### src/rtl/branch_predictor_table.sv
// Direction predictor: a table of saturating counters, indexed bimodally or via gshare,
// plus a global history register and a saturating misprediction counter.
module branch_predictor_table #(
  parameter int CTR_BITS      = 2,
  parameter int INDEX_BITS    = 4,
  parameter int GSHARE        = 0,
  parameter int MISS_CNT_BITS = 8
) (
  input  logic                     CLOCK,
  input  logic                     RESET,
  input  logic                     INIT,
  input  logic [INDEX_BITS-1:0]    LOOKUP_INDEX,
  output logic                     PREDICTION,
  output logic [INDEX_BITS-1:0]    LOOKUP_HIST,
  input  logic                     UPDATE_VALID,
  input  logic [INDEX_BITS-1:0]    UPDATE_INDEX,
  input  logic [INDEX_BITS-1:0]    UPDATE_HIST,
  input  logic                     OUTCOME,
  input  logic                     MISS,
  output logic [MISS_CNT_BITS-1:0] MISS_COUNT
);

  localparam int ENTRIES = 2 ** INDEX_BITS;
  localparam logic [CTR_BITS-1:0] CTR_WEAK_NT = {1'b0, {(CTR_BITS-1){1'b1}}};
  localparam logic [CTR_BITS-1:0] CTR_MAX     = '1;

  logic [CTR_BITS-1:0]      tbl_q [ENTRIES];
  logic [INDEX_BITS-1:0]    ghr_q, ghr_d;
  logic [MISS_CNT_BITS-1:0] miss_cnt_q, miss_cnt_d;
  logic [INDEX_BITS-1:0]    rd_idx, wr_idx;
  logic [CTR_BITS-1:0]      ctr_d;

  function automatic logic [CTR_BITS-1:0] ctr_step(input logic [CTR_BITS-1:0] ctr,
                                                   input logic taken);
    if (taken) return (ctr == CTR_MAX) ? ctr : ctr + CTR_BITS'(1);
    else       return (ctr == '0)      ? ctr : ctr - CTR_BITS'(1);
  endfunction

  function automatic logic [MISS_CNT_BITS-1:0] miss_sat_inc(input logic [MISS_CNT_BITS-1:0] cnt);
    return (cnt == '1) ? cnt : cnt + MISS_CNT_BITS'(1);
  endfunction

  always_comb begin
    rd_idx     = (GSHARE != 0) ? (LOOKUP_INDEX ^ ghr_q) : LOOKUP_INDEX;
    wr_idx     = (GSHARE != 0) ? (UPDATE_INDEX ^ UPDATE_HIST) : UPDATE_INDEX;
    ctr_d      = ctr_step(tbl_q[wr_idx], OUTCOME);
    ghr_d      = ghr_q;
    miss_cnt_d = miss_cnt_q;
    if (UPDATE_VALID) begin
      // A mispredict rebuilds history from the snapshot taken at prediction time.
      if (GSHARE != 0)
        ghr_d = MISS ? {UPDATE_HIST[INDEX_BITS-2:0], OUTCOME}
                     : {ghr_q[INDEX_BITS-2:0], OUTCOME};
      if (MISS)
        miss_cnt_d = miss_sat_inc(miss_cnt_q);
    end
  end

  always_ff @(posedge CLOCK or negedge RESET) begin
    if (!RESET) begin
      for (int i = 0; i < ENTRIES; i++) tbl_q[i] <= CTR_WEAK_NT;
      ghr_q      <= '0;
      miss_cnt_q <= '0;
    end else if (INIT) begin
      for (int i = 0; i < ENTRIES; i++) tbl_q[i] <= CTR_WEAK_NT;
      ghr_q      <= '0;
      miss_cnt_q <= '0;
    end else begin
      if (UPDATE_VALID) tbl_q[wr_idx] <= ctr_d;
      ghr_q      <= ghr_d;
      miss_cnt_q <= miss_cnt_d;
    end
  end

  // Read-before-write: the lookup sees the table as it stands before this edge.
  assign PREDICTION  = tbl_q[rd_idx][CTR_BITS-1];
  assign LOOKUP_HIST = ghr_q;
  assign MISS_COUNT  = miss_cnt_q;

endmodule
### config.mk
export PLATFORM = asap7
export DESIGN_NAME = branch_predictor_table
export DESIGN_NICKNAME = d
export VERILOG_FILES = /design/src/rtl/branch_predictor_table.sv
export SDC_FILE = /design/constraint.sdc
export NUM_CORES = 1
export LEC_CHECK = 0
export ABC_AREA = 0
export BUFFER_PORTS_ARGS = -buffer_cell BUFx2_ASAP7_75t_R
export CORE_MARGIN = 2.5
export CORE_UTILIZATION = 60
export CORNER = WC
export DETAILED_ROUTE_END_ITERATION = 6
export MAX_ROUTING_LAYER = M5
export PLACE_DENSITY_LB_ADDON = 0.15
export SETUP_SLACK_MARGIN = 40.0
export SYNTH_ARGS = -nofsm -noshare
export SYNTH_HDL_FRONTEND = slang
export SYNTH_SLANG_ARGS = --single-unit
### constraint.sdc
# times in ps, capacitances in fF
create_clock -name CLOCK -period 608 [get_ports CLOCK]
set_input_delay 30.4 -clock CLOCK [delete_from_list [all_inputs] [get_ports CLOCK]]
set_output_delay 30.4 -clock CLOCK [all_outputs]
set_load 1 [all_outputs]
### asap7_excerpts/config.mk
# Excerpt of asap7/config.mk
# A value set with ?= is a default, which the design's own settings replace.
export DONT_USE_CELLS          = *x1p*_ASAP7* *xp*_ASAP7*
export DONT_USE_CELLS          += SDF* ICG*
export PLACE_DENSITY ?= 0.60
export MIN_ROUTING_LAYER       ?= M2
export MIN_CLK_ROUTING_LAYER   ?= M4
export MAX_ROUTING_LAYER       ?= M7
### asap7_excerpts/tech.lef
# Excerpt of asap7/lef/asap7_tech_1x_201209.lef
LAYER M1
  TYPE ROUTING ;
  DIRECTION VERTICAL ;
  PITCH 0.036 ;
  WIDTH 0.018 ;
END M1
LAYER M2
  TYPE ROUTING ;
  DIRECTION HORIZONTAL ;
  WIDTH 0.018 ;
  PITCH 0.045 0.036 ;
END M2
LAYER M3
  TYPE ROUTING ;
  DIRECTION VERTICAL ;
  PITCH 0.036 ;
  WIDTH 0.018 ;
END M3
LAYER M4
  TYPE ROUTING ;
  DIRECTION HORIZONTAL ;
  PITCH 0.048 ;
  WIDTH 0.024 ;
END M4
LAYER M5
  TYPE ROUTING ;
  DIRECTION VERTICAL ;
  PITCH 0.048 ;
  WIDTH 0.024 ;
END M5
LAYER M6
  TYPE ROUTING ;
  DIRECTION HORIZONTAL ;
  PITCH 0.064 ;
  WIDTH 0.032 ;
END M6
LAYER M7
  TYPE ROUTING ;
  DIRECTION VERTICAL ;
  PITCH 0.064 ;
  WIDTH 0.032 ;
  TYPE ROUTING ;
  DIRECTION VERTICAL ;
END M7
# Excerpt of asap7/lef/asap7sc7p5t_28_R_1x_220121a.lef
SITE asap7sc7p5t
  CLASS CORE ;
  SIZE 0.054 BY 0.270 ;
END asap7sc7p5t
### asap7_excerpts/setRC.tcl
# Excerpt of asap7/setRC.tcl
# Resistance in kohm and capacitance in fF, per um of wire. Final timing uses extracted values instead.
set_layer_rc -layer M2 -resistance 4.62311E-02 -capacitance 1.84542E-01
set_layer_rc -layer M3 -resistance 3.63251E-02 -capacitance 1.53955E-01
set_layer_rc -layer M4 -resistance 2.03083E-02 -capacitance 1.89434E-01
set_layer_rc -layer M5 -resistance 1.93005E-02 -capacitance 1.71593E-01
set_layer_rc -layer M6 -resistance 1.18619E-02 -capacitance 1.76146E-01
set_layer_rc -layer M7 -resistance 1.25311E-02 -capacitance 1.47030E-01
set_wire_rc -signal -resistance 3.23151E-02 -capacitance 1.73323E-01
set_wire_rc -clock -resistance 5.13971E-02 -capacitance 1.44549E-01
### asap7_excerpts/cells.lib
/* Excerpt of the cell library that the flow read, with its values unchanged. Cells: for some kinds
   of gate, the type with the most total area after synthesis. Some cells of the worst setup path
   after synthesis are included. Some of that path's arcs have their delay table, in full. Where
   several tables fit an arc's edges, the slowest sets its delay; tables that set no delay on this
   path are left out. The other tables are samples, cut to their first index points. Units and
   nominal conditions, the same in each file, are given once. Other cells, attributes and tables are
   omitted. */
/* asap7/lib/NLDM/asap7sc7p5t_OA_RVT_SS_nldm_211120.lib.gz */
library (asap7sc7p5t_OA_RVT_SS_nldm_211120) {
  delay_model : table_lookup;
  capacitive_load_unit (1,ff);
  leakage_power_unit : "1pW";
  time_unit : "1ps";
  voltage_unit : "1V";
  nom_temperature : 100;
  nom_voltage : 0.63;
  operating_conditions (PVT_0P63V_100C) {
    process : 1;
    temperature : 100;
    voltage : 0.63;
  }
  lu_table_template (delay_template_7x7_x1) {
    variable_1 : input_net_transition;
    variable_2 : total_output_net_capacitance;
  }
  cell (OA221x2_ASAP7_75t_R) {
    area : 0.23328;
    pin (Y) {
      direction : output;
      function : "(A1 * B1 * C) + (A1 * B2 * C) + (A2 * B1 * C) + (A2 * B2 * C)";
      max_capacitance : 92.16;
      timing () {
        related_pin : "A1";
        timing_sense : positive_unate;
        timing_type : combinational;
        when : "(!A2 * B1 * B2 * C)";
        cell_fall (delay_template_7x7_x1) {
          index_1 ("5, 10, 20, 40, 80, 160, 320");
          index_2 ("1.44, 2.88, 5.76, 11.52, 23.04, 46.08, 92.16");
          values ( \
            "53.6553, 59.644, 69.214, 85.1968, 114.341, 170.768, 282.816", \
            "54.8785, 60.9015, 70.3769, 86.4488, 115.585, 172.035, 284.061", \
            "57.1822, 63.1903, 72.7262, 88.7482, 117.92, 174.363, 286.405", \
            "62.0324, 68.0024, 77.6997, 93.6667, 122.816, 179.267, 291.295", \
            "71.8115, 77.8339, 87.3698, 103.445, 132.547, 189.005, 301.033", \
            "87.9143, 94.3532, 104.283, 120.711, 150.008, 206.521, 318.557", \
            "112.445, 119.355, 129.948, 146.951, 176.79, 233.288, 345.455" \
          );
        }
      }
    }
    pin (A1) {
      direction : input;
      capacitance : 0.803396;
    }
    pin (A2) {
      direction : input;
      capacitance : 0.862698;
    }
    pin (B1) {
      direction : input;
      capacitance : 0.78509;
    }
    pin (B2) {
      direction : input;
      capacitance : 0.84716;
    }
    pin (C) {
      direction : input;
      capacitance : 0.839372;
    }
  }
}
/* asap7/lib/NLDM/asap7sc7p5t_SEQ_RVT_SS_nldm_220123.lib */
library (asap7sc7p5t_SEQ_RVT_SS_nldm_220123) {
  lu_table_template (delay_template_7x7) {
    variable_1 : input_net_transition;
    variable_2 : total_output_net_capacitance;
  }
  power_lut_template (passive_power_template_7x1) {
    variable_1 : input_transition_time;
  }
  cell (DFFASRHQNx1_ASAP7_75t_R) {
    area : 0.37908;
    leakage_power () {
      value : 4004.39;
    }
    pin (QN) {
      direction : output;
      function : "IQN";
      max_capacitance : 46.08;
      timing () {
        related_pin : "CLK";
        timing_sense : non_unate;
        timing_type : rising_edge;
        cell_rise (delay_template_7x7) {
          index_1 ("5, 10, 20, 40, 80, 160, 320");
          index_2 ("0.72, 1.44, 2.88, 5.76, 11.52, 23.04, 46.08");
          values ( \
            "75.4111, 83.5419, 97.0244, 119.339, 158.132, 232.379, 380.235", \
            "77.2531, 85.3986, 98.8772, 121.191, 159.987, 234.236, 382.081", \
            "80.9714, 89.1247, 102.605, 124.919, 163.711, 237.961, 385.814", \
            "87.9139, 96.0466, 109.524, 131.846, 170.7, 245.036, 392.446", \
            "98.813, 106.946, 120.426, 142.748, 181.592, 255.913, 403.476", \
            "114.235, 122.371, 135.837, 158.144, 196.988, 271.286, 418.959", \
            "135.732, 143.872, 157.338, 179.663, 218.5, 292.651, 440.443" \
          );
        }
      }
    }
    pin (CLK) {
      direction : input;
      capacitance : 0.433982;
      internal_power () {
        when : "(!D * !RESETN * !SETN * !QN)";
        rise_power (passive_power_template_7x1) {
          index_1 ("5, 10, 20");
          values ( \
            "0.212268, 0.210696, 0.208206" \
          );
        }
      }
    }
    pin (D) {
      direction : input;
      capacitance : 0.527811;
    }
    pin (RESETN) {
      direction : input;
      capacitance : 0.704025;
    }
    pin (SETN) {
      direction : input;
      capacitance : 1.02641;
    }
    ff (IQN,IQNN) {
      clear : "!SETN";
      clocked_on : "CLK";
      next_state : "!D";
      preset : "!RESETN";
    }
  }
}
/* asap7/lib/NLDM/asap7sc7p5t_SIMPLE_RVT_SS_nldm_211120.lib.gz */
library (asap7sc7p5t_SIMPLE_RVT_SS_nldm_211120) {
  lu_table_template (delay_template_7x7_x1) {
    variable_1 : input_net_transition;
    variable_2 : total_output_net_capacitance;
  }
  cell (NAND2x1_ASAP7_75t_R) {
    area : 0.08748;
    pin (Y) {
      direction : output;
      function : "(!A) + (!B)";
      max_capacitance : 46.08;
      timing () {
        related_pin : "A";
        timing_sense : negative_unate;
        timing_type : combinational;
        cell_fall (delay_template_7x7_x1) {
          index_1 ("5, 10, 20, 40, 80, 160, 320");
          index_2 ("0.72, 1.44, 2.88, 5.76, 11.52, 23.04, 46.08");
          values ( \
            "10.402, 13.6025, 19.934, 32.554, 57.7606, 108.158, 208.919", \
            "12.0322, 15.2586, 21.6163, 34.2424, 59.4611, 109.865, 210.637", \
            "14.6827, 18.1063, 24.5065, 37.1576, 62.3612, 112.783, 213.525", \
            "18.3263, 22.4295, 29.7093, 42.6, 67.7948, 118.3, 218.948", \
            "23.3257, 28.7459, 37.6811, 52.6073, 78.271, 128.941, 229.611", \
            "28.8695, 36.6375, 48.7152, 67.6634, 98.083, 150.588, 250.867", \
            "33.6787, 45.0014, 62.3365, 88.6727, 127.749, 188.975, 294.827" \
          );
        }
      }
    }
    pin (A) {
      direction : input;
      capacitance : 0.924899;
    }
    pin (B) {
      direction : input;
      capacitance : 0.924444;
    }
  }
  cell (NOR2x1_ASAP7_75t_R) {
    area : 0.08748;
    leakage_power () {
      value : 1352.53;
    }
    pin (Y) {
      direction : output;
      function : "(!A * !B)";
      max_capacitance : 46.08;
    }
    pin (A) {
      direction : input;
      capacitance : 0.940205;
    }
    pin (B) {
      direction : input;
      capacitance : 0.955654;
    }
  }
  cell (OR3x1_ASAP7_75t_R) {
    area : 0.08748;
    leakage_power () {
      value : 1201.74;
    }
    pin (Y) {
      direction : output;
      function : "(A) + (B) + (C)";
      max_capacitance : 46.08;
    }
    pin (A) {
      direction : input;
      capacitance : 0.549179;
    }
    pin (B) {
      direction : input;
      capacitance : 0.510903;
    }
    pin (C) {
      direction : input;
      capacitance : 0.511424;
    }
  }
}
-- Use of the excerpt's cells after synthesis
- instances and area (cell ; number ; area of all instances (um2)):
    DFFASRHQNx1 ; 40 ; 15.163
    OR3x1 ; 41 ; 3.587
    NOR2x1 ; 38 ; 3.324
    OA221x2 ; 14 ; 3.266
    NAND2x1 ; 34 ; 2.974
    other types (31) ; 215 ; 20.150
    all cells ; 382 ; 48.464

-- Cell delays on the worst setup path before layout
Ideal clock, no wire load.
- kind: reg-to-reg
- launch clock arrival: 0.0 ps
- arc by arc (cell ; arc ; transitions ; input slew (ps) ; load capacitance (fF) ; cell delay (ps)):
    DFFASRHQNx1 ; CLK -> QN ; rise -> rise ; 0.0 ; 2.43 ; 90.9
    NAND2x1 ; A -> Y ; rise -> fall ; 55.7 ; 0.36 ; 18.0
    OA211x2 ; B -> Y ; fall -> fall ; 14.4 ; 0.48 ; 51.6
    OA33x2 ; A1 -> Y ; fall -> fall ; 19.6 ; 0.55 ; 61.2
    AND3x2 ; A -> Y ; fall -> fall ; 22.0 ; 2.01 ; 32.1
    OR3x2 ; C -> Y ; fall -> fall ; 16.5 ; 4.30 ; 68.1
    BUFx6f ; A -> Y ; fall -> fall ; 37.9 ; 7.95 ; 40.5
    OA221x2 ; A1 -> Y ; fall -> fall ; 21.1 ; 0.52 ; 53.6
- arrival: 416.1 ps
- required time: 595.1 ps
- setup slack: 179.1 ps

==> reports/metrics.yaml <==
status:
  outcome: "complete, no violations"
timing:
  min_period_over_period_pct: 77.5
  finalMaxSlewViolations: 0
  hold_viol_final: 0
  finClkSkew_ps: 10.3
  setup_viol: 0
  worstMarginPinSlew_ps: 235
  fin_crit_ps: 471
  holdWs_ps: 11.4
  fin_tns_setup_ps: 0
  fmax_mhz: 2120
  rsz0062_at_grt: "no"
  relSlewSlack_pct: 26.6
synth:
  synth-seq-cells: 40
  avgSynthCellArea_um2: 0.127
  netlist_top_cells_area: "DFFASRHQNx1, OR3x1, NOR2x1"
  ys_types: 36
  synth_top_area_cell: "DFFASRHQNx1"
  synth_warnings: 1
  syn_area_um2: 48.5
  synth_largest_type_area_fraction_pct: 31.3
  seq_area_frac_synth_pct: 31.3
  syn_inst: 382
min_path:
  hold_path_class: "input pin to async pin"
critical_path:
  cpMaxStageDelayCell: "DFFASRHQNx1"
  crit_fanout: 14
  cpLargestDelayFamily: "compound AO/OA/AOI/OAI gates"
  crit_buf_inv: 0
  startpoint: "tbl_q[9]"
  required_ps: 684
  cp-start-kind: "flop"
  worstReg2RegStart: "tbl_q[9]"
  worstPathCellList: "NAND2x1 -> OA211x2 -> OA33x2 -> AND3x2 -> OR3x2 -> OA221x2"
  worstPathArrival_ps: 548
  endpoint_kind: "flop"
  slowest_delay_ps: 118
  criticalPathCategory: "flop to flop"
cells_and_area:
  layout_common_cells: "INVx1, OR3x1, DFFASRHQNx1, TIEHIx1, NOR2x1"
  diodes: 0
  final_nets: 448
  finish.utilization_pct: 68.1
  finalInstanceArea_um2: 52.4
  area_growth_pct: 8.18
  instances_no_fill: 495
  layout_commonest_cell: "INVx1"
  drive_above_1_share_pct: 30.2
detailed_routing:
  avgViaCountPerCell: 7.53
  via_count: 3725
  postRouteAntennaNets: 0
  wirelength_um: 976
  wl_m3_um: 478
  drt-m2-wl_um: 361
  drt_iter0_drc: 119
  drc: 0
  dr.pass1.iters: 4
  wl_m4_um: 102
  wl_per_cell_um: 1.97
placed_design:
  dpl_cell_area_um2: 51.2
  dp_cells: 481
  hpwl_um: 684
  gp_congestion: 0.590
  portBuffers: 22
floorplanning:
  fp-row-count: 32
  core_um2: 77.0
  die_y_um: 14.0
  start_util_pct: 63.0
  die_area_um2: 196
  ios: 31
  dieWidth_um: 14.0
pwr:
  irDropWorstVdd_mv: 0.898
  p_leak_nw: 528
  p_per_area_nw_per_um2: 2190
clock_tree:
  clock_latency_ps: 82
  cts_root_buf: "BUFx2"
  cts_buffers: 5
  h-tree-depth: 2
  post_cts_resized: 0
  cts.sinks: 40
  path_clk_slew_ps: 61
  tritoncts: "built"
  clockBufferDepth: 2
grt:
  gr-total-overflow: 0
  grt_pass1_vias: 3240
  grt_max_degree: 57
  grt_pass1_wl_um: 1580
  grtUsageTotal_pct: 7.82
flow_run:
  max_cap_viol_count: 0
[tightest hold or removal path, stage by stage]
cell	delay [ps]
BUFx2	19
BUFx2	23
BUFx2	23
BUFx2	42
[area by class of cell]
cell class                 count  area, µm²
multi-input combinational    256       27.9
fill                         457       24.6
sequential                    40       15.2
timing repair buffer          34       2.60
inverter                      49       2.17
tie                           44       1.92
tap                           64       1.87
clock buffer                   7      0.714
clock inverter                 1     0.0729
[final timing paths]
| check | end | slack, ps | cells past startpoint |
|---|---|---|---|
| max in group asynchronous | tbl_q[26] | 454 | 5 |
| max reg2reg | tbl_q[16] | 137 | 6 |
| min in group CLOCK | MISS_COUNT[0] | 13 | 3 |
| min | tbl_q[30] | 11 | 4 |
| min reg2reg | MISS_COUNT[0] | 103 | 1 |
| max | tbl_q[16] | 137 | 6 |
[cells by family after synthesis]
kind of cell / synth area share, %
AOI/OAI and AO/OA: 23.9
DFF: 31.3
and+or+nand+nor: 33.3
other: 0.181
xor gates and xnor gates: 0.331
buffers and inverters: 10.9
[state kept, by name (all words and copies together), names as in the netlist]
| signal | flops |
|---|---|
| tbl_q | 32 |
| MISS_COUNT | 8 |
[cell usage after synthesis (all sizes together)]
cell and number:
INV 49, OR3 42, DFFASRHQN 40, NOR2 38, BUF 35, NAND2 34, OA211 24, AO21 18
OR2 18, AO33 16, OA221 14, OR4 11, NAND3 9, AND3 7, AND2 6, OR5 3
AND4 2, AOI211 2, NOR3 2, OA33 2, AO221 1, AO32 1, AOI21 1, OA21 1
OA22 1, OA31 1, OAI22 1, TIEHI 1, TIELO 1, XNOR2 1
[per-layer routing]
metal  track usage, %  share of wire [%]  vias to the layer above
M4               1.44                 10                       28
M7                  -                  0                        -
M1                  -                  -                     1404
M5               1.38                3.5                        0
M3               11.9                 49                      261
M2               14.3                 37                     2032
M6                  -                  0                        0
[what timing repair did]
item                      CTS  global route
setup buffers               0             0
hold endpoints to repair   22             0
hold buffers                6             0
[report_power, final]
group | switching (W) | internal (W)
clock | 0.0000201 | 0.0000158
sequential | 0.00000127 | 0.0000441
combinational | 0.0000215 | 0.0000115
[metrics by stage]
step,power (W),worst slack [ps]
2_1_floorplan,0.0000760,179
3_5_place_dp,0.0000795,99.9
5_1_grt,0.000119,127
3_3_place_gp,0.0000793,103
4_1_cts,0.000115,143
6_report,0.000115,137
(Power assumes the default switching activity.)
